--- src/rtl/usb_tx_bit_timer_pkg.sv ---
// Shared types and constants for the USB full-speed transmit bit timer.
// Line states are encoded as {d_plus, d_minus}.
package usb_tx_pkg;

  typedef enum logic [2:0] {
    IDLE    = 3'd0,
    SYNC    = 3'd1,
    DATA    = 3'd2,
    EOP_SE0 = 3'd3,
    EOP_J   = 3'd4
  } tx_state_t;

  localparam logic [7:0] SYNC_BYTE    = 8'h80;
  localparam int         EOP_SE0_BITS = 2;

  localparam logic [1:0] LINE_J   = 2'b10;
  localparam logic [1:0] LINE_K   = 2'b01;
  localparam logic [1:0] LINE_SE0 = 2'b00;

  // NRZI: a 0 toggles between J and K, a 1 holds the current level.
  function automatic logic [1:0] nrzi_next(input logic [1:0] line, input logic bit_val);
    if (bit_val) return line;
    return (line == LINE_J) ? LINE_K : LINE_J;
  endfunction

endpackage

--- src/rtl/usb_tx_bit_timer_if.sv ---
// Byte handshake and line outputs of the USB TX bit timer.
// Handshake: a byte moves from the packet layer when tx_valid and tx_ready are
// both high in the same cycle; tx_ready is a single-cycle strobe at each byte
// boundary and tx_valid low at that strobe ends the packet.
interface usb_tx_bit_timer_if;
  import usb_tx_pkg::*;

  logic       tx_valid;
  logic [7:0] tx_data;
  logic       tx_ready;
  logic       d_plus;
  logic       d_minus;
  logic       tx_active;
  logic       tx_done;
  tx_state_t  dbg_state;
  logic [3:0] dbg_count;

  modport master (
    output tx_valid, tx_data,
    input  tx_ready, d_plus, d_minus, tx_active, tx_done, dbg_state, dbg_count
  );

  modport slave (
    input  tx_valid, tx_data,
    output tx_ready, d_plus, d_minus, tx_active, tx_done, dbg_state, dbg_count
  );

endinterface

--- src/rtl/usb_tx_bit_timer_flex_counter.sv ---
// Generic rollover counter: counts 0..rollover_val while enabled, then wraps.
// rollover_flag is high during the cycle in which the terminal count is held.
module flex_counter #(
  parameter int NUM_CNT_BITS = 4
) (
  input  logic                    clk,
  input  logic                    rst,
  input  logic                    clear,
  input  logic                    count_enable,
  input  logic [NUM_CNT_BITS-1:0] rollover_val,
  output logic [NUM_CNT_BITS-1:0] count_out,
  output logic                    rollover_flag
);

  assign rollover_flag = count_enable && !clear && (count_out == rollover_val);

  // Count register: synchronous clear wins over counting.
  always_ff @(posedge clk or posedge rst) begin
    if (rst)               count_out <= '0;
    else if (clear)        count_out <= '0;
    else if (count_enable) count_out <= rollover_flag ? '0 : count_out + 1'b1;
  end

endmodule

--- src/rtl/usb_tx_bit_timer.sv ---
// USB full-speed transmit bit timer / serializer: SYNC, LSB-first data with
// NRZI encoding, then EOP (SE0, SE0, J). Optional bit stuffing is built when
// the macro USB_TX_BIT_STUFF_EN is defined.
module usb_tx_bit_timer
  import usb_tx_pkg::*;
#(
  parameter int CLKS_PER_BIT = 8
) (
  input  logic                 clk,
  input  logic                 rst,
  usb_tx_bit_timer_if.slave    bus
);

  tx_state_t  state, next_state;
  logic [3:0] bit_count;
  logic       bit_strobe;
  logic [7:0] shift_q;
  logic [7:0] next_shift;
  logic [2:0] bit_idx;
  logic [1:0] line_q;
  logic       data_phase;
  logic       data_strobe;
  logic       boundary;
  logic       stuff_now;
  logic       end_pending;
  logic       stuff_owed;
  logic       stuff_done;

  flex_counter #(.NUM_CNT_BITS(4)) u_bit_cnt (
    .clk          (clk),
    .rst          (rst),
    .clear        (state == IDLE),
    .count_enable (1'b1),
    .rollover_val (4'(CLKS_PER_BIT - 1)),
    .count_out    (bit_count),
    .rollover_flag(bit_strobe)
  );

  assign data_phase  = (state == SYNC) || (state == DATA);
  // data_strobe ends a real data bit; stuff_done ends an inserted stuff bit.
  assign data_strobe = bit_strobe && data_phase && !stuff_now;
  assign stuff_done  = bit_strobe && data_phase && stuff_now;
  assign boundary    = data_strobe && (bit_idx == 3'd7);
  assign next_shift  = (boundary && bus.tx_valid) ? bus.tx_data : {1'b0, shift_q[7:1]};

`ifdef USB_TX_BIT_STUFF_EN
  logic [2:0] ones_cnt;

  // Sixth consecutive 1 (five already counted plus the current bit) owes a stuff bit.
  assign stuff_owed = data_strobe && shift_q[0] && (ones_cnt == 3'd5);

  // Ones counter and stuff-bit tracking; end_pending marks a stuff bit after the last byte.
  always_ff @(posedge clk or posedge rst) begin
    if (rst) begin
      ones_cnt    <= '0;
      stuff_now   <= 1'b0;
      end_pending <= 1'b0;
    end else if (state == IDLE) begin
      ones_cnt    <= '0;
      stuff_now   <= 1'b0;
      end_pending <= 1'b0;
    end else if (stuff_done) begin
      stuff_now   <= 1'b0;
      end_pending <= 1'b0;
    end else if (data_strobe) begin
      if (stuff_owed) begin
        ones_cnt    <= '0;
        stuff_now   <= 1'b1;
        end_pending <= boundary && !bus.tx_valid;
      end else begin
        ones_cnt <= shift_q[0] ? ones_cnt + 3'd1 : 3'd0;
      end
    end
  end
`else
  assign stuff_owed  = 1'b0;
  assign stuff_now   = 1'b0;
  assign end_pending = 1'b0;
`endif

  // State register.
  always_ff @(posedge clk or posedge rst) begin
    if (rst) state <= IDLE;
    else     state <= next_state;
  end

  // Next-state decode, advancing only on bit strobes once a packet is running.
  always_comb begin
    next_state = state;
    case (state)
      IDLE:    if (bus.tx_valid) next_state = SYNC;
      SYNC, DATA: begin
        if (stuff_done && end_pending) next_state = EOP_SE0;
        else if (boundary) begin
          if (bus.tx_valid)     next_state = DATA;
          else if (!stuff_owed) next_state = EOP_SE0;
        end
      end
      EOP_SE0: if (bit_strobe && (bit_idx == 3'(EOP_SE0_BITS - 1))) next_state = EOP_J;
      EOP_J:   if (bit_strobe) next_state = IDLE;
      default: next_state = IDLE;
    endcase
  end

  // Shifter, bit index and registered line level; the line changes only at bit starts.
  always_ff @(posedge clk or posedge rst) begin
    if (rst) begin
      shift_q <= '0;
      bit_idx <= '0;
      line_q  <= LINE_J;
    end else begin
      case (state)
        IDLE: begin
          line_q <= LINE_J;
          if (bus.tx_valid) begin
            shift_q <= SYNC_BYTE;
            bit_idx <= '0;
            line_q  <= nrzi_next(LINE_J, SYNC_BYTE[0]);
          end
        end
        SYNC, DATA: begin
          if (stuff_done) begin
            if (end_pending) begin
              bit_idx <= '0;
              line_q  <= LINE_SE0;
            end else begin
              line_q  <= nrzi_next(line_q, shift_q[0]);
            end
          end else if (data_strobe) begin
            if (boundary && !bus.tx_valid) begin
              bit_idx <= '0;
              line_q  <= stuff_owed ? nrzi_next(line_q, 1'b0) : LINE_SE0;
            end else begin
              shift_q <= next_shift;
              bit_idx <= bit_idx + 3'd1;
              line_q  <= stuff_owed ? nrzi_next(line_q, 1'b0) : nrzi_next(line_q, next_shift[0]);
            end
          end
        end
        EOP_SE0: begin
          if (bit_strobe) begin
            if (bit_idx == 3'(EOP_SE0_BITS - 1)) begin
              bit_idx <= '0;
              line_q  <= LINE_J;
            end else begin
              bit_idx <= bit_idx + 3'd1;
            end
          end
        end
        default: line_q <= LINE_J;
      endcase
    end
  end

  // Handshake and status outputs, decoded from the current state.
  always_comb begin
    bus.tx_ready  = boundary;
    bus.tx_done   = (state == EOP_J) && bit_strobe;
    bus.tx_active = (state != IDLE);
    bus.dbg_state = state;
    bus.dbg_count = bit_count;
  end

  assign bus.d_plus  = line_q[1];
  assign bus.d_minus = line_q[0];

endmodule

--- src/flat_wrapper.sv ---
// flat-port wrapper written by rule: the top's interface ports become plain ports
module usb_tx_bit_timer_flat import usb_tx_pkg::*;
#(
  parameter int CLKS_PER_BIT = 8
)
  (clk, rst, bus_tx_valid, bus_tx_data, bus_tx_ready, bus_d_plus, bus_d_minus, bus_tx_active, bus_tx_done, bus_dbg_state, bus_dbg_count);
  usb_tx_bit_timer_if bus_i ();
  input  logic clk;
  input  logic rst;
  input wire logic [$bits(bus_i.tx_valid)-1:0] bus_tx_valid;
  input wire logic [$bits(bus_i.tx_data)-1:0] bus_tx_data;
  output wire logic [$bits(bus_i.tx_ready)-1:0] bus_tx_ready;
  output wire logic [$bits(bus_i.d_plus)-1:0] bus_d_plus;
  output wire logic [$bits(bus_i.d_minus)-1:0] bus_d_minus;
  output wire logic [$bits(bus_i.tx_active)-1:0] bus_tx_active;
  output wire logic [$bits(bus_i.tx_done)-1:0] bus_tx_done;
  output wire logic [$bits(bus_i.dbg_state)-1:0] bus_dbg_state;
  output wire logic [$bits(bus_i.dbg_count)-1:0] bus_dbg_count;
  assign bus_i.tx_valid = bus_tx_valid;
  assign bus_i.tx_data = bus_tx_data;
  assign bus_tx_ready = bus_i.tx_ready;
  assign bus_d_plus = bus_i.d_plus;
  assign bus_d_minus = bus_i.d_minus;
  assign bus_tx_active = bus_i.tx_active;
  assign bus_tx_done = bus_i.tx_done;
  assign bus_dbg_state = bus_i.dbg_state;
  assign bus_dbg_count = bus_i.dbg_count;
  usb_tx_bit_timer #(.CLKS_PER_BIT(CLKS_PER_BIT)) u_core (.clk(clk), .rst(rst), .bus(bus_i));
endmodule
--- config.mk ---
export PLATFORM = asap7
export DESIGN_NAME = usb_tx_bit_timer_flat
export DESIGN_NICKNAME = d
export VERILOG_FILES = /design/src/rtl/usb_tx_bit_timer_pkg.sv /design/src/rtl/usb_tx_bit_timer_if.sv /design/src/rtl/usb_tx_bit_timer_flex_counter.sv /design/src/rtl/usb_tx_bit_timer.sv /design/src/flat_wrapper.sv
export SDC_FILE = /design/constraint.sdc
export NUM_CORES = 1
export LEC_CHECK = 0
export ABC_AREA = 1
export BUFFER_PORTS_ARGS = -buffer_cell BUFx2_ASAP7_75t_R
export CORE_MARGIN = 1
export CORE_UTILIZATION = 50
export CORNER = WC
export CTS_CLUSTER_SIZE = 16
export DETAILED_ROUTE_END_ITERATION = 8
export PLACE_DENSITY = 0.74
export SLEW_MARGIN = 20
export SYNTH_ARGS = -nofsm -noshare
export SYNTH_HDL_FRONTEND = slang
export SYNTH_SLANG_ARGS = --single-unit
--- constraint.sdc ---
# times in ps, capacitances in fF
create_clock -name clk -period 450 [get_ports clk]
set_input_delay 45 -clock clk [delete_from_list [all_inputs] [get_ports clk]]
set_output_delay 45 -clock clk [all_outputs]
set_load 2 [all_outputs]
--- asap7_excerpts/config.mk ---
# Some lines of asap7/config.mk
# The design's config.mk overrides what is set with ?=.
export DONT_USE_CELLS          = *x1p*_ASAP7* *xp*_ASAP7*
export DONT_USE_CELLS          += SDF* ICG*
export IO_PLACER_H             ?= M4
export IO_PLACER_V             ?= M5
export PLACE_DENSITY ?= 0.60
export MIN_ROUTING_LAYER       ?= M2
export MIN_CLK_ROUTING_LAYER   ?= M4
export MAX_ROUTING_LAYER       ?= M7
--- asap7_excerpts/tech.lef ---
# Some lines of asap7/lef/asap7_tech_1x_201209.lef
LAYER M1
  TYPE ROUTING ;
  DIRECTION VERTICAL ;
  PITCH 0.036 ;
  WIDTH 0.018 ;
END M1
LAYER M2
  TYPE ROUTING ;
  DIRECTION HORIZONTAL ;
  WIDTH 0.018 ;
  PITCH 0.045 0.036 ;
END M2
LAYER M3
  TYPE ROUTING ;
  DIRECTION VERTICAL ;
  PITCH 0.036 ;
  WIDTH 0.018 ;
END M3
LAYER M4
  TYPE ROUTING ;
  DIRECTION HORIZONTAL ;
  PITCH 0.048 ;
  WIDTH 0.024 ;
END M4
LAYER M5
  TYPE ROUTING ;
  DIRECTION VERTICAL ;
  PITCH 0.048 ;
  WIDTH 0.024 ;
END M5
LAYER M6
  TYPE ROUTING ;
  DIRECTION HORIZONTAL ;
  PITCH 0.064 ;
  WIDTH 0.032 ;
END M6
LAYER M7
  TYPE ROUTING ;
  DIRECTION VERTICAL ;
  PITCH 0.064 ;
  WIDTH 0.032 ;
  TYPE ROUTING ;
  DIRECTION VERTICAL ;
END M7
# Some lines of asap7/lef/asap7sc7p5t_28_R_1x_220121a.lef
SITE asap7sc7p5t
  CLASS CORE ;
  SIZE 0.054 BY 0.270 ;
END asap7sc7p5t
--- asap7_excerpts/setRC.tcl ---
# Some lines of asap7/setRC.tcl
# Resistance in kohm and capacitance in fF, per um of wire. Final timing uses extracted values instead.
set_layer_rc -layer M2 -resistance 4.62311E-02 -capacitance 1.84542E-01
set_layer_rc -layer M3 -resistance 3.63251E-02 -capacitance 1.53955E-01
set_layer_rc -layer M4 -resistance 2.03083E-02 -capacitance 1.89434E-01
set_layer_rc -layer M5 -resistance 1.93005E-02 -capacitance 1.71593E-01
set_layer_rc -layer M6 -resistance 1.18619E-02 -capacitance 1.76146E-01
set_layer_rc -layer M7 -resistance 1.25311E-02 -capacitance 1.47030E-01
set_wire_rc -signal -resistance 3.23151E-02 -capacitance 1.73323E-01
set_wire_rc -clock -resistance 5.13971E-02 -capacitance 1.44549E-01
--- asap7_excerpts/cells.lib ---
/* Excerpt of the cell library that the flow read, with its values unchanged. Cells: for some kinds
   of gate, the type with the most instances after synthesis of run 1. It also covers part of the
   worst setup path after layout of run 1. Some of that path's arcs have their delay table, with
   only the index points near the path's slews and loads. The other tables are samples, cut to their
   first index points. Units and nominal conditions, the same in each file, are given once. Other
   cells, attributes and tables are omitted. */
/* asap7/lib/NLDM/asap7sc7p5t_AO_RVT_SS_nldm_211120.lib.gz */
library (asap7sc7p5t_AO_RVT_SS_nldm_211120) {
  delay_model : table_lookup;
  capacitive_load_unit (1,ff);
  leakage_power_unit : "1pW";
  time_unit : "1ps";
  voltage_unit : "1V";
  input_threshold_pct_fall : 50;
  input_threshold_pct_rise : 50;
  nom_temperature : 100;
  nom_voltage : 0.63;
  output_threshold_pct_fall : 50;
  output_threshold_pct_rise : 50;
  slew_lower_threshold_pct_fall : 10;
  slew_lower_threshold_pct_rise : 10;
  slew_upper_threshold_pct_fall : 90;
  slew_upper_threshold_pct_rise : 90;
  operating_conditions (PVT_0P63V_100C) {
    process : 1;
    temperature : 100;
    voltage : 0.63;
  }
  cell (AO21x1_ASAP7_75t_R) {
    area : 0.08748;
    leakage_power () {
      value : 1595.57;
    }
    pin (Y) {
      direction : output;
      function : "(A1 * A2) + (B)";
    }
    pin (A1) {
      direction : input;
      capacitance : 0.514506;
      rise_capacitance : 0.514506;
      fall_capacitance : 0.50706;
    }
    pin (A2) {
      direction : input;
      capacitance : 0.528252;
      rise_capacitance : 0.528014;
      fall_capacitance : 0.528252;
    }
    pin (B) {
      direction : input;
      capacitance : 0.529141;
      rise_capacitance : 0.525341;
      fall_capacitance : 0.529141;
    }
  }
}
/* asap7/lib/NLDM/asap7sc7p5t_INVBUF_RVT_SS_nldm_220122.lib.gz */
library (asap7sc7p5t_INVBUF_RVT_SS_nldm_211120) {
  lu_table_template (delay_template_7x7_x1) {
    variable_1 : input_net_transition;
    variable_2 : total_output_net_capacitance;
  }
  cell (BUFx2_ASAP7_75t_R) {
    area : 0.0729;
    pin (Y) {
      direction : output;
      function : "A";
      timing () {
        related_pin : "A";
        timing_sense : positive_unate;
        timing_type : combinational;
        cell_rise (delay_template_7x7_x1) {
          index_1 ("20, 40");
          index_2 ("1.44, 2.88, 5.76");
          values ( \
            "29.897, 35.1704, 44.8399", \
            "36.702, 41.9959, 51.6744" \
          );
        }
      }
    }
    pin (A) {
      direction : input;
      capacitance : 0.5065;
      rise_capacitance : 0.5065;
      fall_capacitance : 0.506375;
    }
  }
  cell (INVx1_ASAP7_75t_R) {
    area : 0.04374;
    leakage_power () {
      value : 707.158;
    }
    pin (Y) {
      direction : output;
      function : "!A";
    }
    pin (A) {
      direction : input;
      capacitance : 0.578766;
      rise_capacitance : 0.578766;
      fall_capacitance : 0.578112;
    }
  }
  cell (INVx2_ASAP7_75t_R) {
    area : 0.05832;
    pin (Y) {
      direction : output;
      function : "!A";
      timing () {
        related_pin : "A";
        timing_sense : negative_unate;
        timing_type : combinational;
        cell_fall (delay_template_7x7_x1) {
          index_1 ("40, 80, 160");
          index_2 ("2.88, 5.76");
          values ( \
            "22.8326, 31.5101", \
            "31.2309, 43.3065", \
            "42.288, 59.2652" \
          );
        }
      }
    }
    pin (A) {
      direction : input;
      capacitance : 1.10936;
      rise_capacitance : 1.10936;
      fall_capacitance : 1.10765;
    }
  }
}
/* asap7/lib/NLDM/asap7sc7p5t_OA_RVT_SS_nldm_211120.lib.gz */
library (asap7sc7p5t_OA_RVT_SS_nldm_211120) {
  power_lut_template (power_template_7x7_x1) {
    variable_1 : input_transition_time;
    variable_2 : total_output_net_capacitance;
  }
  cell (OAI21x1_ASAP7_75t_R) {
    area : 0.11664;
    leakage_power () {
      value : 1909.21;
    }
    pin (Y) {
      direction : output;
      function : "(!A1 * !A2) + (!B)";
      internal_power () {
        related_pin : "B";
        when : "(!A1 * A2)";
        rise_power (power_template_7x7_x1) {
          index_1 ("5, 10");
          index_2 ("0.72, 1.44");
          values ( \
            "0.260313, 0.26357", \
            "0.255686, 0.258936" \
          );
        }
      }
    }
    pin (A1) {
      direction : input;
      capacitance : 1.02824;
      rise_capacitance : 1.02824;
      fall_capacitance : 1.01848;
    }
    pin (A2) {
      direction : input;
      capacitance : 0.874367;
      rise_capacitance : 0.874367;
      fall_capacitance : 0.872499;
    }
    pin (B) {
      direction : input;
      capacitance : 1.16756;
      rise_capacitance : 1.16664;
      fall_capacitance : 1.16756;
    }
  }
}
/* asap7/lib/NLDM/asap7sc7p5t_SEQ_RVT_SS_nldm_220123.lib */
library (asap7sc7p5t_SEQ_RVT_SS_nldm_220123) {
  lu_table_template (delay_template_7x7) {
    variable_1 : input_net_transition;
    variable_2 : total_output_net_capacitance;
  }
  power_lut_template (passive_power_template_7x1) {
    variable_1 : input_transition_time;
  }
  cell (DFFASRHQNx1_ASAP7_75t_R) {
    area : 0.37908;
    leakage_power () {
      value : 4004.39;
    }
    pin (QN) {
      direction : output;
      function : "IQN";
      timing () {
        related_pin : "CLK";
        timing_sense : non_unate;
        timing_type : rising_edge;
        cell_fall (delay_template_7x7) {
          index_1 ("40, 80");
          index_2 ("2.88, 5.76");
          values ( \
            "116.347, 136.878", \
            "127.4, 147.952" \
          );
        }
      }
    }
    pin (CLK) {
      direction : input;
      capacitance : 0.433982;
      rise_capacitance : 0.433982;
      fall_capacitance : 0.433396;
      internal_power () {
        when : "(!D * !RESETN * !SETN * !QN)";
        rise_power (passive_power_template_7x1) {
          index_1 ("5, 10");
          values ( \
            "0.212268, 0.210696" \
          );
        }
      }
    }
    pin (D) {
      direction : input;
      capacitance : 0.527811;
      rise_capacitance : 0.527811;
      fall_capacitance : 0.521693;
    }
    pin (RESETN) {
      direction : input;
      capacitance : 0.704025;
      rise_capacitance : 0.704025;
      fall_capacitance : 0.701066;
    }
    pin (SETN) {
      direction : input;
      capacitance : 1.02641;
      rise_capacitance : 1.02641;
      fall_capacitance : 1.0259;
    }
    ff (IQN,IQNN) {
      clear : "!SETN";
      clocked_on : "CLK";
      next_state : "!D";
      preset : "!RESETN";
    }
  }
}
/* asap7/lib/NLDM/asap7sc7p5t_SIMPLE_RVT_SS_nldm_211120.lib.gz */
library (asap7sc7p5t_SIMPLE_RVT_SS_nldm_211120) {
  lu_table_template (delay_template_7x7_x1) {
    variable_1 : input_net_transition;
    variable_2 : total_output_net_capacitance;
  }
  cell (AND2x2_ASAP7_75t_R) {
    area : 0.08748;
    pin (Y) {
      direction : output;
      function : "(A * B)";
      timing () {
        related_pin : "B";
        timing_sense : positive_unate;
        timing_type : combinational;
        cell_fall (delay_template_7x7_x1) {
          index_1 ("20, 40, 80");
          index_2 ("2.88, 5.76, 11.52");
          values ( \
            "38.4094, 46.3877, 60.9097", \
            "45.5245, 53.4123, 67.8477", \
            "57.0897, 65.2995, 79.9126" \
          );
        }
      }
    }
    pin (A) {
      direction : input;
      capacitance : 0.447496;
      rise_capacitance : 0.447496;
      fall_capacitance : 0.437154;
    }
    pin (B) {
      direction : input;
      capacitance : 0.490388;
      rise_capacitance : 0.489888;
      fall_capacitance : 0.490388;
    }
  }
  cell (NOR2x2_ASAP7_75t_R) {
    area : 0.1458;
    pin (Y) {
      direction : output;
      function : "(!A * !B)";
      timing () {
        related_pin : "B";
        timing_sense : negative_unate;
        timing_type : combinational;
        cell_rise (delay_template_7x7_x1) {
          index_1 ("20, 40");
          index_2 ("2.88, 5.76, 11.52, 23.04");
          values ( \
            "21.4803, 30.8185, 49.2726, 85.8668", \
            "27.0768, 37.1449, 55.6709, 92.3044" \
          );
        }
      }
    }
    pin (A) {
      direction : input;
      capacitance : 1.81013;
      rise_capacitance : 1.75854;
      fall_capacitance : 1.81013;
    }
    pin (B) {
      direction : input;
      capacitance : 1.92722;
      rise_capacitance : 1.92722;
      fall_capacitance : 1.9247;
    }
  }
}
* Cells and area after synthesis of run 1, for the excerpt's cell types
Instances and area:
- INVx1 | number 21, total area 0.919 µm²
- DFFASRHQNx1 | number 19, total area 7.203 µm²
- OAI21x1 | number 18, total area 2.100 µm²
- AO21x1 | number 14, total area 1.225 µm²
- NOR2x2 | number 7, total area 1.021 µm²
- AND2x2 | number 4, total area 0.350 µm²
- INVx2 | number 3, total area 0.175 µm²
- BUFx2 | number 2, total area 0.146 µm²
- other types (16) | number 68, total area 7.071 µm²
- total | number 156, total area 20.208 µm²

* Cell delays on the worst setup path of the routed design of run 1
Extracted parasitics: loads include the wires, and delays are computed at the effective capacitance, not at the whole load.
Start of the path: kind flip-flop to output port, clock arrival at the launching flip-flop 67.0 ps
Arc by arc:
- DFFASRHQNx1 | timing arc CLK to QN, edge in and out rise to fall, input wire delay 0.0 ps, slew at the input 48.8 ps, load 3.29 fF, cell delay 121.6 ps, output arrival 188.6 ps
- AND2x2 | timing arc B to Y, edge in and out fall to fall, input wire delay 0.2 ps, slew at the input 64.7 ps, load 4.34 fF, cell delay 56.7 ps, output arrival 245.4 ps
- NOR2x2 | timing arc B to Y, edge in and out fall to rise, input wire delay 0.3 ps, slew at the input 31.5 ps, load 7.83 fF, cell delay 40.6 ps, output arrival 286.2 ps
- INVx2 | timing arc A to Y, edge in and out rise to fall, input wire delay 1.4 ps, slew at the input 66.0 ps, load 3.80 fF, cell delay 31.6 ps, output arrival 319.3 ps
- NOR2x2 | timing arc A to Y, edge in and out fall to rise, input wire delay 0.3 ps, slew at the input 35.6 ps, load 3.85 fF, cell delay 29.7 ps, output arrival 349.3 ps
- BUFx2 | timing arc A to Y, edge in and out rise to rise, input wire delay 0.2 ps, slew at the input 37.9 ps, load 2.16 fF, cell delay 38.6 ps, output arrival 388.0 ps
End of the path: arrival time 388.2 ps, data required time 405.0 ps, setup slack 16.8 ps

==> results of run 1 <==
[registers in the layout, summed over array words and instances (netlist names)]
| register | flops |
|---|---|
| u_core.shift_q | 7 |
| u_core.bus.dbg_state | 3 |
| u_core.bit_idx | 3 |
| u_core.line_q | 2 |
| u_core.u_bit_cnt.count_out | 4 |
[cells in the final DEF (no fill, tap or decap), types with 2 or more instances in the layout]
| master | Yosys | routed |
|---|---|---|
| NAND3x1 | 2 | 2 |
| OA21x2 | 7 | 7 |
| DFFASRHQNx1 | 19 | 19 |
| INVx2 | 3 | 4 |
| OAI21x1 | 18 | 18 |
| BUFx2 | 2 | 33 |
| AO21x1 | 14 | 14 |
| INVx1 | 21 | 20 |
| INVx5 | 2 | 2 |
| TIEHIx1 | 1 | 19 |
| AND2x2 | 4 | 4 |
| NAND2x2 | 6 | 6 |
| NOR2x2 | 7 | 7 |
| NAND2x1 | 12 | 12 |
| AOI21x1 | 4 | 4 |
| AND3x1 | 11 | 11 |
| OR3x1 | 4 | 4 |
| NOR2x1 | 12 | 12 |
[worst max-delay path: stages, from the launching register on]
cell         delay [ps]
DFFASRHQNx1         122
AND2x2               57
NOR2x2               41
INVx2                32
NOR2x2               30
BUFx2                39
[final timing paths]
| path | from | end | slack [ps] | cells after the start |
|---|---|---|---|---|
| max | u_core.bus.dbg_state[1] | bus_tx_ready | 17 | 5 |
| min | bus_tx_data[4] | u_core.shift_q[4] | 22 | 4 |
| max reg2reg | u_core.bus.dbg_state[1] | u_core.line_q[0] | 18 | 8 |
| min reg2reg | u_core.shift_q[4] | u_core.shift_q[4] | 99 | 3 |
| max in group asynchronous | rst | u_core.line_q[1] | 351 | 3 |
| min in group asynchronous | rst | u_core.shift_q[2] | 23 | 3 |
[area by class of cell]
| class | instances | area [um^2] | area share, % |
|---|---|---|---|
| Tap cell | 46 | 1.34 | 5.50 |
| Multi-Input combinational cell | 104 | 11.1 | 45.4 |
| Timing Repair Buffer | 30 | 2.26 | 9.27 |
| Tie cell | 19 | 0.831 | 3.41 |
| Clock buffer | 4 | 0.292 | 1.20 |
| Inverter | 27 | 1.39 | 5.68 |
| Sequential cell | 19 | 7.20 | 29.5 |
[cells by family (layout without fill, tap and decap cells)]
kind of cell,Yosys count,after routing,synth area share [%]
buffers and inverters,32,61,9.38
AND/OR/NAND/NOR,60,60,31.8
flip-flops,19,19,35.6
AO/OA/AOI/OAI,44,44,22.9
other,1,19,0.216
[Yosys cell counts, drive strengths merged]
master,count
NOR3,1
BUF,5
OA21,7
TIEHI,1
NAND3,3
OAI21,18
NOR2,19
NAND2,18
AO21,14
AND3,11
AO22,1
AOI21,4
OR3,4
INV,27
DFFASRHQN,19
AND2,4
[per-stage QoR]
stage / instances / worst slack [ps] / total power (uW)
floorplan: 174 / 45.6 / 172
global placement: 240 / 25.3 / 187
detailed placement: 240 / 21.5 / 189
CTS: 244 / 6.16 / 208
global route: 249 / 2.34 / 219
finish: 249 / 16.8 / 209
[power groups by stage]
stage	logic, uW	clock network [uW]	registers, uW
floorplan	107	0	65.3
CTS	124	19.4	64.3
global placement	122	0	65.0
detailed placement	124	0	65.4
finish	128	18.7	62.2
global route	135	20.4	63.1
[routing by layer]
metal,routed length [um],share of wire [%]
M2,121,36
M3,176,52
M4,27,8.0
M5,14,4.1
M6,0,0
M7,0,0
[repair_timing]
item | 4_1_cts | 5_1_grt
hold buffers | 0 | 1
setup endpoints to repair | 0 | 2
endpoints found under the hold margin | 0 | 18
setup buffers | 0 | 4
==> impl_metrics.toml, run 1 <==
[detailed_routing]
drt-vias-per-instance = 5.61
firstDrtPassIters = 3
drtAntennaViolNets = 0
vias = 1398
avgRoutedWirePerCell_um = 1.36
drtIter0Drc = 25
drt-total-wl_um = 339
drc_errors = 0

[floorplanning]
die_h_um = 8.36
initial_core_util_pct = 51.5
rows = 23
core_um2 = 39.2
io_pins = 23
dieArea_um2 = 69.8
die_x_um = 8.36

[placement]
place_area_um2 = 23.6
place_congestion = 0.535
post-dp-hpwl_um = 280
port_buffers = 22

[power_and_ir_drop]
power.leakage_uw = 0.248
pwr-share-clk_pct = 8.9
p_comb_share_pct = 61.4
p_sw_share_pct = 46.2
power.switching_uw = 96.8
power_frac_seq_pct = 29.7
ir_worst_vdd_v = 0.00290
p_per_area_nw_per_um2 = 8590
power.internal_uw = 112

[global_routing]
grt-busiest-layer = "M3"
grt_pass1_vias = 1380
grt_use_m3_pct = 14.5
grt_util_m4_pct = 2.00
grt_util_all_layers_pct = 6.52
gr-total-overflow = 0
grt_max_degree = 20
grtUsagem2_pct = 12.5
grt_pass1_wl_um = 575

[worst_setup_path]
worstPathRequired_ps = 405
critical_path.endpoint_type = "primary output"
crit_arrival_ps = 388
cp-start-kind = "flip-flop"
crit_fanout = 8
crit_type = "flip-flop to primary output"

[synthesis]
yosysTopAreaCell = "DFFASRHQNx1"
synth_area_um2 = 20.2
yosysWarnings = 1
yosysUniqueCellTypes = 24
avgSynthCellArea_um2 = 0.130
ys_ff_latch = 19
postSynthCellCount = 156
synth_area_leaders = "DFFASRHQNx1 36%, OAI21x1 10%, AO21x1 6.1%"
yosysSeqAreaShare_pct = 35.6
synth_top_area_share_pct = 35.6

[timing]
finalHoldViolations = 0
period_minus_slack_ps = 433
setup_violations = 0
rsz0062_at_grt = "false"
fmax_mhz = 2310
relSlewSlack_pct = 59.6
post-route-period-util_pct = 96.3
drv_slew = 0
setup_tns_ps = 0
finClkSkew_ps = 5.34
hold_slack_ps = 22.3
worst_pin_slew_ps = 129

[cells_and_area]
nNetsFinal = 215
fin_area_um2 = 24.4
antenna_cells = 0
utilization_pct = 62.1
n_fill_cell = 222
drive_gt1_share_pct = 32.5
syn_to_final_growth_pct = 20.6

[status]
status = "finished, final reports clean"

[clock_tree]
cts_max_level = 1
numCtsBuffers = 3
cts_tree = "done"
ctsResizeCount = 0
cts.sinks = 19
root_buffer = "BUFx2"
cts.path.max_buffers = 2
clkTransAtPathRegs_ps = 49
clock_latency_ps = 67

[hold_path]
min_path_type = "input port to flip-flop"

[flow_run]
maxCapViolCount = 0
Power figures use the tool's default switching activity.
==> inputs of run 2 (changes only) <==
- PLACE_DENSITY: 0.74 -> 0.79
==> run 2 against run 1 <==
Core utilization grew 0.52 points. Worst hold slack worse by 3.0 ps. Clock-buffer cell count unchanged. Non-clock buffer count is 1 higher. Combinational power barely moved. Sequential cell count unchanged. Sequential share of layout area fell by 0.25 points. Via count is 1.1% higher.
==> impl_metrics.toml, run 2 (synthesis results as in run 1) <==
[cells_and_area]
drive_gt1_share_pct = 32.8
most-common-layout-cells = "33 x BUFx2, 20 x INVx1, 19 x DFFASRHQNx1, 19 x TIEHIx1, 18 x OAI21x1"
fin_cells = 250
syn_to_final_growth_pct = 21.6
largest_reg_flops = 7
nNetsFinal = 216
top_regs = "u_core.shift_q x7, u_core.u_bit_cnt.count_out x4"
final_common_cell = "BUFx2"
antenna_cells = 0
top_register = "u_core.shift_q"

[worst_setup_path]
worstPathRequired_ps = 486
cp-start-kind = "flip-flop"
timing.reg2reg.setup_slack_ps = 22
crit_arrival_ps = 465
crit_fanout = 8
critical_path.endpoint_type = "flip-flop"
crit_type = "flip-flop to flip-flop"

[floorplanning]
io_pins = 23
die_h_um = 8.36
dieArea_um2 = 69.8
die_x_um = 8.36
initial_core_util_pct = 51.5
rows = 23
core_um2 = 39.2

[detailed_routing]
drc_errors = 0
firstDrtPassIters = 3
drtAntennaViolNets = 0
avgRoutedWirePerCell_um = 1.42
drt-total-wl_um = 356
drtIter0Drc = 12
drt-vias-per-instance = 5.65
vias = 1413

[timing]
fmax_mhz = 2330
period_minus_slack_ps = 428
drv_slew = 0
relSlewSlack_pct = 59.9
finalHoldViolations = 0
finClkSkew_ps = 6.49
worst_pin_slew_ps = 128
setup_tns_ps = 0
post-route-period-util_pct = 95.2
rsz0062_at_grt = "false"
setup_violations = 0

[flow_run]
maxCapViolCount = 0

[clock_tree]
cts.sinks = 19
ctsResizeCount = 0
root_buffer = "BUFx2"
cts_tree = "done"
cts.path.max_buffers = 2
numCtsBuffers = 3
clock_latency_ps = 69
cts_max_level = 1
clkTransAtPathRegs_ps = 53

[global_routing]
grt_pass1_wl_um = 609
gr-total-overflow = 0
grt_max_degree = 20
grt_pass1_vias = 1440
grt_util_all_layers_pct = 6.90

[placement]
port_buffers = 22
post-dp-hpwl_um = 285
place_congestion = 0.522
place_inst = 239

[power_and_ir_drop]
power.leakage_uw = 0.252
p_per_area_nw_per_um2 = 8870
ir_worst_vdd_v = 0.00283
power_uw = 218

[hold_path]
min_path_type = "input port to flip-flop"

[status]
status = "finished, final reports clean"
==> run 2: changes by cell type in the layout (fill, tap and decap cells not counted), sizes merged <==
cell and change:
BUF +1
==> run 2: layer usage <==
layer  track usage [%]  up-vias  routed length (um)
M7                   0        -                   0
M1                   -      574                   -
M2                13.3      770                 125
M6                   0        0                   0
M4                2.54       12                  31
M3                15.0       57                 185
M5                2.86        0                  14
==> run 2: power by group <==
group,internal (uW),switching [uW],total (uW),leakage (uW)
clock,12.7,12.3,24.9,0.00707
sequential,51.3,10.7,62.1,0.0394
combinational,54.6,76.1,131,0.206
==> run 2: area by class of cell <==
type / instances / area, um^2
fillers: 216 / 14.7
flip-flops and latches: 19 / 7.20
tie cells: 19 / 0.831
well taps: 46 / 1.34
repair buffers: 31 / 2.33
inverters: 27 / 1.39
multi-input cells: 104 / 11.1
clock buffers: 4 / 0.423
==> run 2: through the flow <==
step | instance area, um^2 | hold slack (ps) | worst slack (ps) | util [%]
global placement | 23.6 | 99.1 | 21.8 | 60.1
CTS | 24.1 | 16.6 | 3.87 | 61.3
global route | 24.6 | 15.4 | 2.96 | 62.7
floorplan | 21.0 | 73.5 | 45.6 | -
finish | 24.6 | 19.3 | 21.5 | 62.7
detailed placement | 23.6 | 98.5 | 11.4 | 60.1
==> run 2: critical path: stages, from the launching register on <==
cell	delay, ps
DFFASRHQNx1	114
AND2x2	56
NOR2x2	41
BUFx2	43
OAI21x1	20
OR3x1	84
OAI21x1	35
==> run 2: final timing paths <==
path                                          from           endpoint  cells after the start
hold / removal                      bus_tx_data[2]  u_core.shift_q[2]                      4
setup reg to reg           u_core.bus.dbg_state[0]  u_core.shift_q[6]                      6
setup / recovery           u_core.bus.dbg_state[0]  u_core.shift_q[6]                      6
min in group asynchronous                      rst  u_core.shift_q[3]                      3
max in group asynchronous                      rst   u_core.line_q[1]                      3
hold reg to reg                  u_core.shift_q[4]  u_core.shift_q[4]                      3
==> run 2: repair_timing <==
| item | 4_1_cts | 5_1_grt |
|---|---|---|
| hold buffers | 0 | 1 |
| pin swaps | 0 | 2 |
| hold endpoints to repair | 0 | 18 |
| setup endpoints to repair | 1 | 4 |
| setup buffers | 1 | 5 |
==> inputs of run 3 (changes only) <==
- PLACE_DENSITY: 0.79 -> 0.78
- SYNTH_HIERARCHICAL: default -> 1
- SYNTH_MINIMUM_KEEP_SIZE: default -> 0
- TNS_END_PERCENT: default -> 50
==> run 3 against run 2 <==
The flow now finishes with violations (negative setup slack). Combinational power rose by 56%. Synthesized cell count grew 12%. Critical endpoint is now u_core/shift_q[7]. Largest cell class unchanged. Sequential power grew 7.4%.
==> impl_metrics.toml, run 3 <==
[timing]
worst_pin_slew_ps = 217
rsz0062_at_grt = "true"
finalHoldViolations = 0
fin_ws_ps = -9.34
setup_violations = 11
post-route-period-util_pct = 102
relSlewSlack_pct = 32.2
period_minus_slack_ps = 459
finClkSkew_ps = 6.16
drv_slew = 0
fmax_mhz = 2180

[floorplanning]
rows = 24
io_pins = 23
die_x_um = 8.66
initial_core_util_pct = 52.0
dieArea_um2 = 75.0
core_um2 = 42.7
die_h_um = 8.66

[cells_and_area]
top_regs = "u_core/shift_q x7, u_core/u_bit_cnt/count_out x4"
top_register = "u_core/shift_q"
drive_gt1_share_pct = 43.6
most-common-layout-cells = "61 x BUFx2, 27 x INVx1, 27 x TIEHIx1, 20 x NAND2x1, 19 x DFFASRHQNx1"
syn_to_final_growth_pct = 41.1
final_common_cell = "BUFx2"
antenna_cells = 0
fin_area_um2 = 31.3
largest_reg_flops = 7
nNetsFinal = 287
n_fill_cell = 209

[global_routing]
grt_max_degree = 16
grt_pass1_wl_um = 690
grt_util_all_layers_pct = 7.05
grt_pass1_vias = 1617
gr-total-overflow = 0

[synthesis]
ys.flop_type = "DFFASRHQNx1"
synth_commonest_cells = "29 x INVx1, 22 x NAND2x1, 19 x DFFASRHQNx1, 18 x OAI21x1, 15 x NOR2x1"
synth_area_leaders = "DFFASRHQNx1 32%, OAI21x1 9.5%, NAND2x1 8.7%"
ys_ff_latch = 19
synth_comb_area_leader = "simple AND/OR/NAND/NOR gates"
avgSynthCellArea_um2 = 0.128
yosysTopAreaCell = "DFFASRHQNx1"
yosysWarnings = 34
synth_top_area_share_pct = 32.5
synth-compound-area-share_pct = 22.3
yosysMostFrequentCell = "INVx1"
async_reset_ff_share_pct = 100
yosys.area_share.simple_pct = 30.0
synth_xor_area_share_pct = 5.06
yosysUniqueCellTypes = 28
yosysSeqAreaShare_pct = 32.5
postSynthCellCount = 174
synth_adder_area_share_pct = 0
synth_area_um2 = 22.2

[worst_setup_path]
crit_buf_inv = 1
worstPathRequired_ps = 494
crit_arrival_ps = 503
r2r_start = "u_core/u_bit_cnt/count_out[3]"
crit_fanout = 8
reg2reg_to = "u_core/shift_q[7]"
critical_path.endpoint_type = "flip-flop"
cp-start-kind = "flip-flop"
crit_type = "flip-flop to flip-flop"
reg2reg_depth = 11
cp_top_family = "simple AND/OR/NAND/NOR gates"
cp_cell_sequence = "XOR2x2 > NAND2x1 > NOR2x1 > AND2x4 > NAND3x2 > NOR2x2 > NAND2x2 > NAND3x2 > BUFx6f > NAND2x1 > OA21x2"
slowest_stage = "DFFASRHQNx1"
max_stage_delay_ps = 108
timing.reg2reg.setup_slack_ps = -9

[hold_path]
hold_depth = 4
min_path_type = "input port to flip-flop"
hp-start = "bus_tx_data[6]"
hold-path-endpoint = "u_core/shift_q[6]"

[clock_tree]
clkTransAtPathRegs_ps = 52
cts_tree = "done"
cts.sinks = 19
numCtsBuffers = 3
clock_latency_ps = 69
cts.path.max_buffers = 2
root_buffer = "BUFx2"
cts_max_level = 1

[power_and_ir_drop]
ir_worst_vdd_v = 0.00203
p_per_area_nw_per_um2 = 9270
power.switching_uw = 126
p_comb_share_pct = 70.4
power.internal_uw = 164
power_uw = 290
power_frac_seq_pct = 23.0
p_sw_share_pct = 43.4
pwr-share-clk_pct = 6.6
power.leakage_uw = 0.354

[status]
failed_checks = "negative setup slack"
status = "complete, but fails checks"

[detailed_routing]
avgRoutedWirePerCell_um = 1.30
drtAntennaViolNets = 0
wl_m3_um = 200
vias = 1735
drt-vias-per-instance = 5.37
drc_errors = 0
drtIter0Drc = 13
wl_m4_um = 32
wl_m2_um = 169
dr.max_layer_used = "M5"
firstDrtPassIters = 2
drt-total-wl_um = 419

[placement]
place_area_um2 = 28.4
port_buffers = 22
post-dp-hpwl_um = 309
place_congestion = 0.508

[flow_run]
maxCapViolCount = 0
run 3: worst max path at each step:
stage,startpoint,endpoint,slack (ps),cells after the start
CTS,u_core/u_bit_cnt/count_out[3],bus_tx_ready,-14,8
detailed placement,u_core/u_bit_cnt/count_out[3],u_core/line_q[0],-8,11
floorplan,u_core/bus.dbg_state[0],u_core/shift_q[1],-38,11
global route,u_core/u_bit_cnt/count_out[3],u_core/shift_q[7],-23,11
finish,u_core/u_bit_cnt/count_out[3],u_core/shift_q[7],-9,11
global placement,u_core/u_bit_cnt/count_out[3],u_core/line_q[1],-2,11
run 3: worst min-delay path, delay by kind of cell:
family	cells	cell delay, ps
buffers and inverters	1	24
and+or+nand+nor	1	15
AOI/OAI and AO/OA	2	36
run 3: cell families after synthesis:
logic type	count (synthesis)
other	3
and+or+nand+nor	63
DFF	19
AOI/OAI and AO/OA	46
buffers and inverters	36
xor gates and xnor gates	7
run 3: metal layers:
metal  vias up  global-route usage [%]
M1         716                       -
M7           -                       0
M2         920                    16.4
M6           0                       0
M3          81                    13.5
M4          18                    1.96
M5           0                    2.51
run 3: timing repair:
action	CTS	global route
pin swaps	11	15
endpoints found under the hold margin	4	4
setup buffers	9	11
cloned	1	0
hold buffers	1	1
gates resized for setup	7	9
endpoints found under the setup margin	12	15
run 3: power groups by stage:
stage	logic, uW	registers (uW)	clock network [uW]
after floorplan	136	71.1	0
after global placement	174	67.4	0
after detailed placement	175	67.8	0
after CTS	187	66.7	19.5
after global routing	214	67.6	20.7
final	204	66.7	19.3
run 3: layout make-up:
| type | count | area, um^2 | area share [%] |
|---|---|---|---|
| Multi-Input combinational cell | 117 | 13.5 | 43.1 |
| Sequential cell | 19 | 7.20 | 23.0 |
| Timing Repair Buffer | 75 | 6.14 | 19.6 |
| Inverter | 32 | 1.55 | 4.94 |
| Tap cell | 48 | 1.40 | 4.47 |
| Tie cell | 28 | 1.22 | 3.91 |
| Clock buffer | 4 | 0.292 | 0.932 |
run 3: stage by stage:
step	std cells	utilization (%)	hold slack [ps]	setup slack, ps	TNS, ps
5_1_grt	323	73.3	18.7	-22.9	-220
6_report	323	73.3	20.1	-9.34	-63.6
4_1_cts	311	70.2	1.92	-14.2	-93.3
3_3_place_gp	296	66.6	60.4	-1.60	-2.90
3_5_place_dp	296	66.6	60.8	-8.24	-26.0
2_1_floorplan	199	-	29.6	-37.8	-281
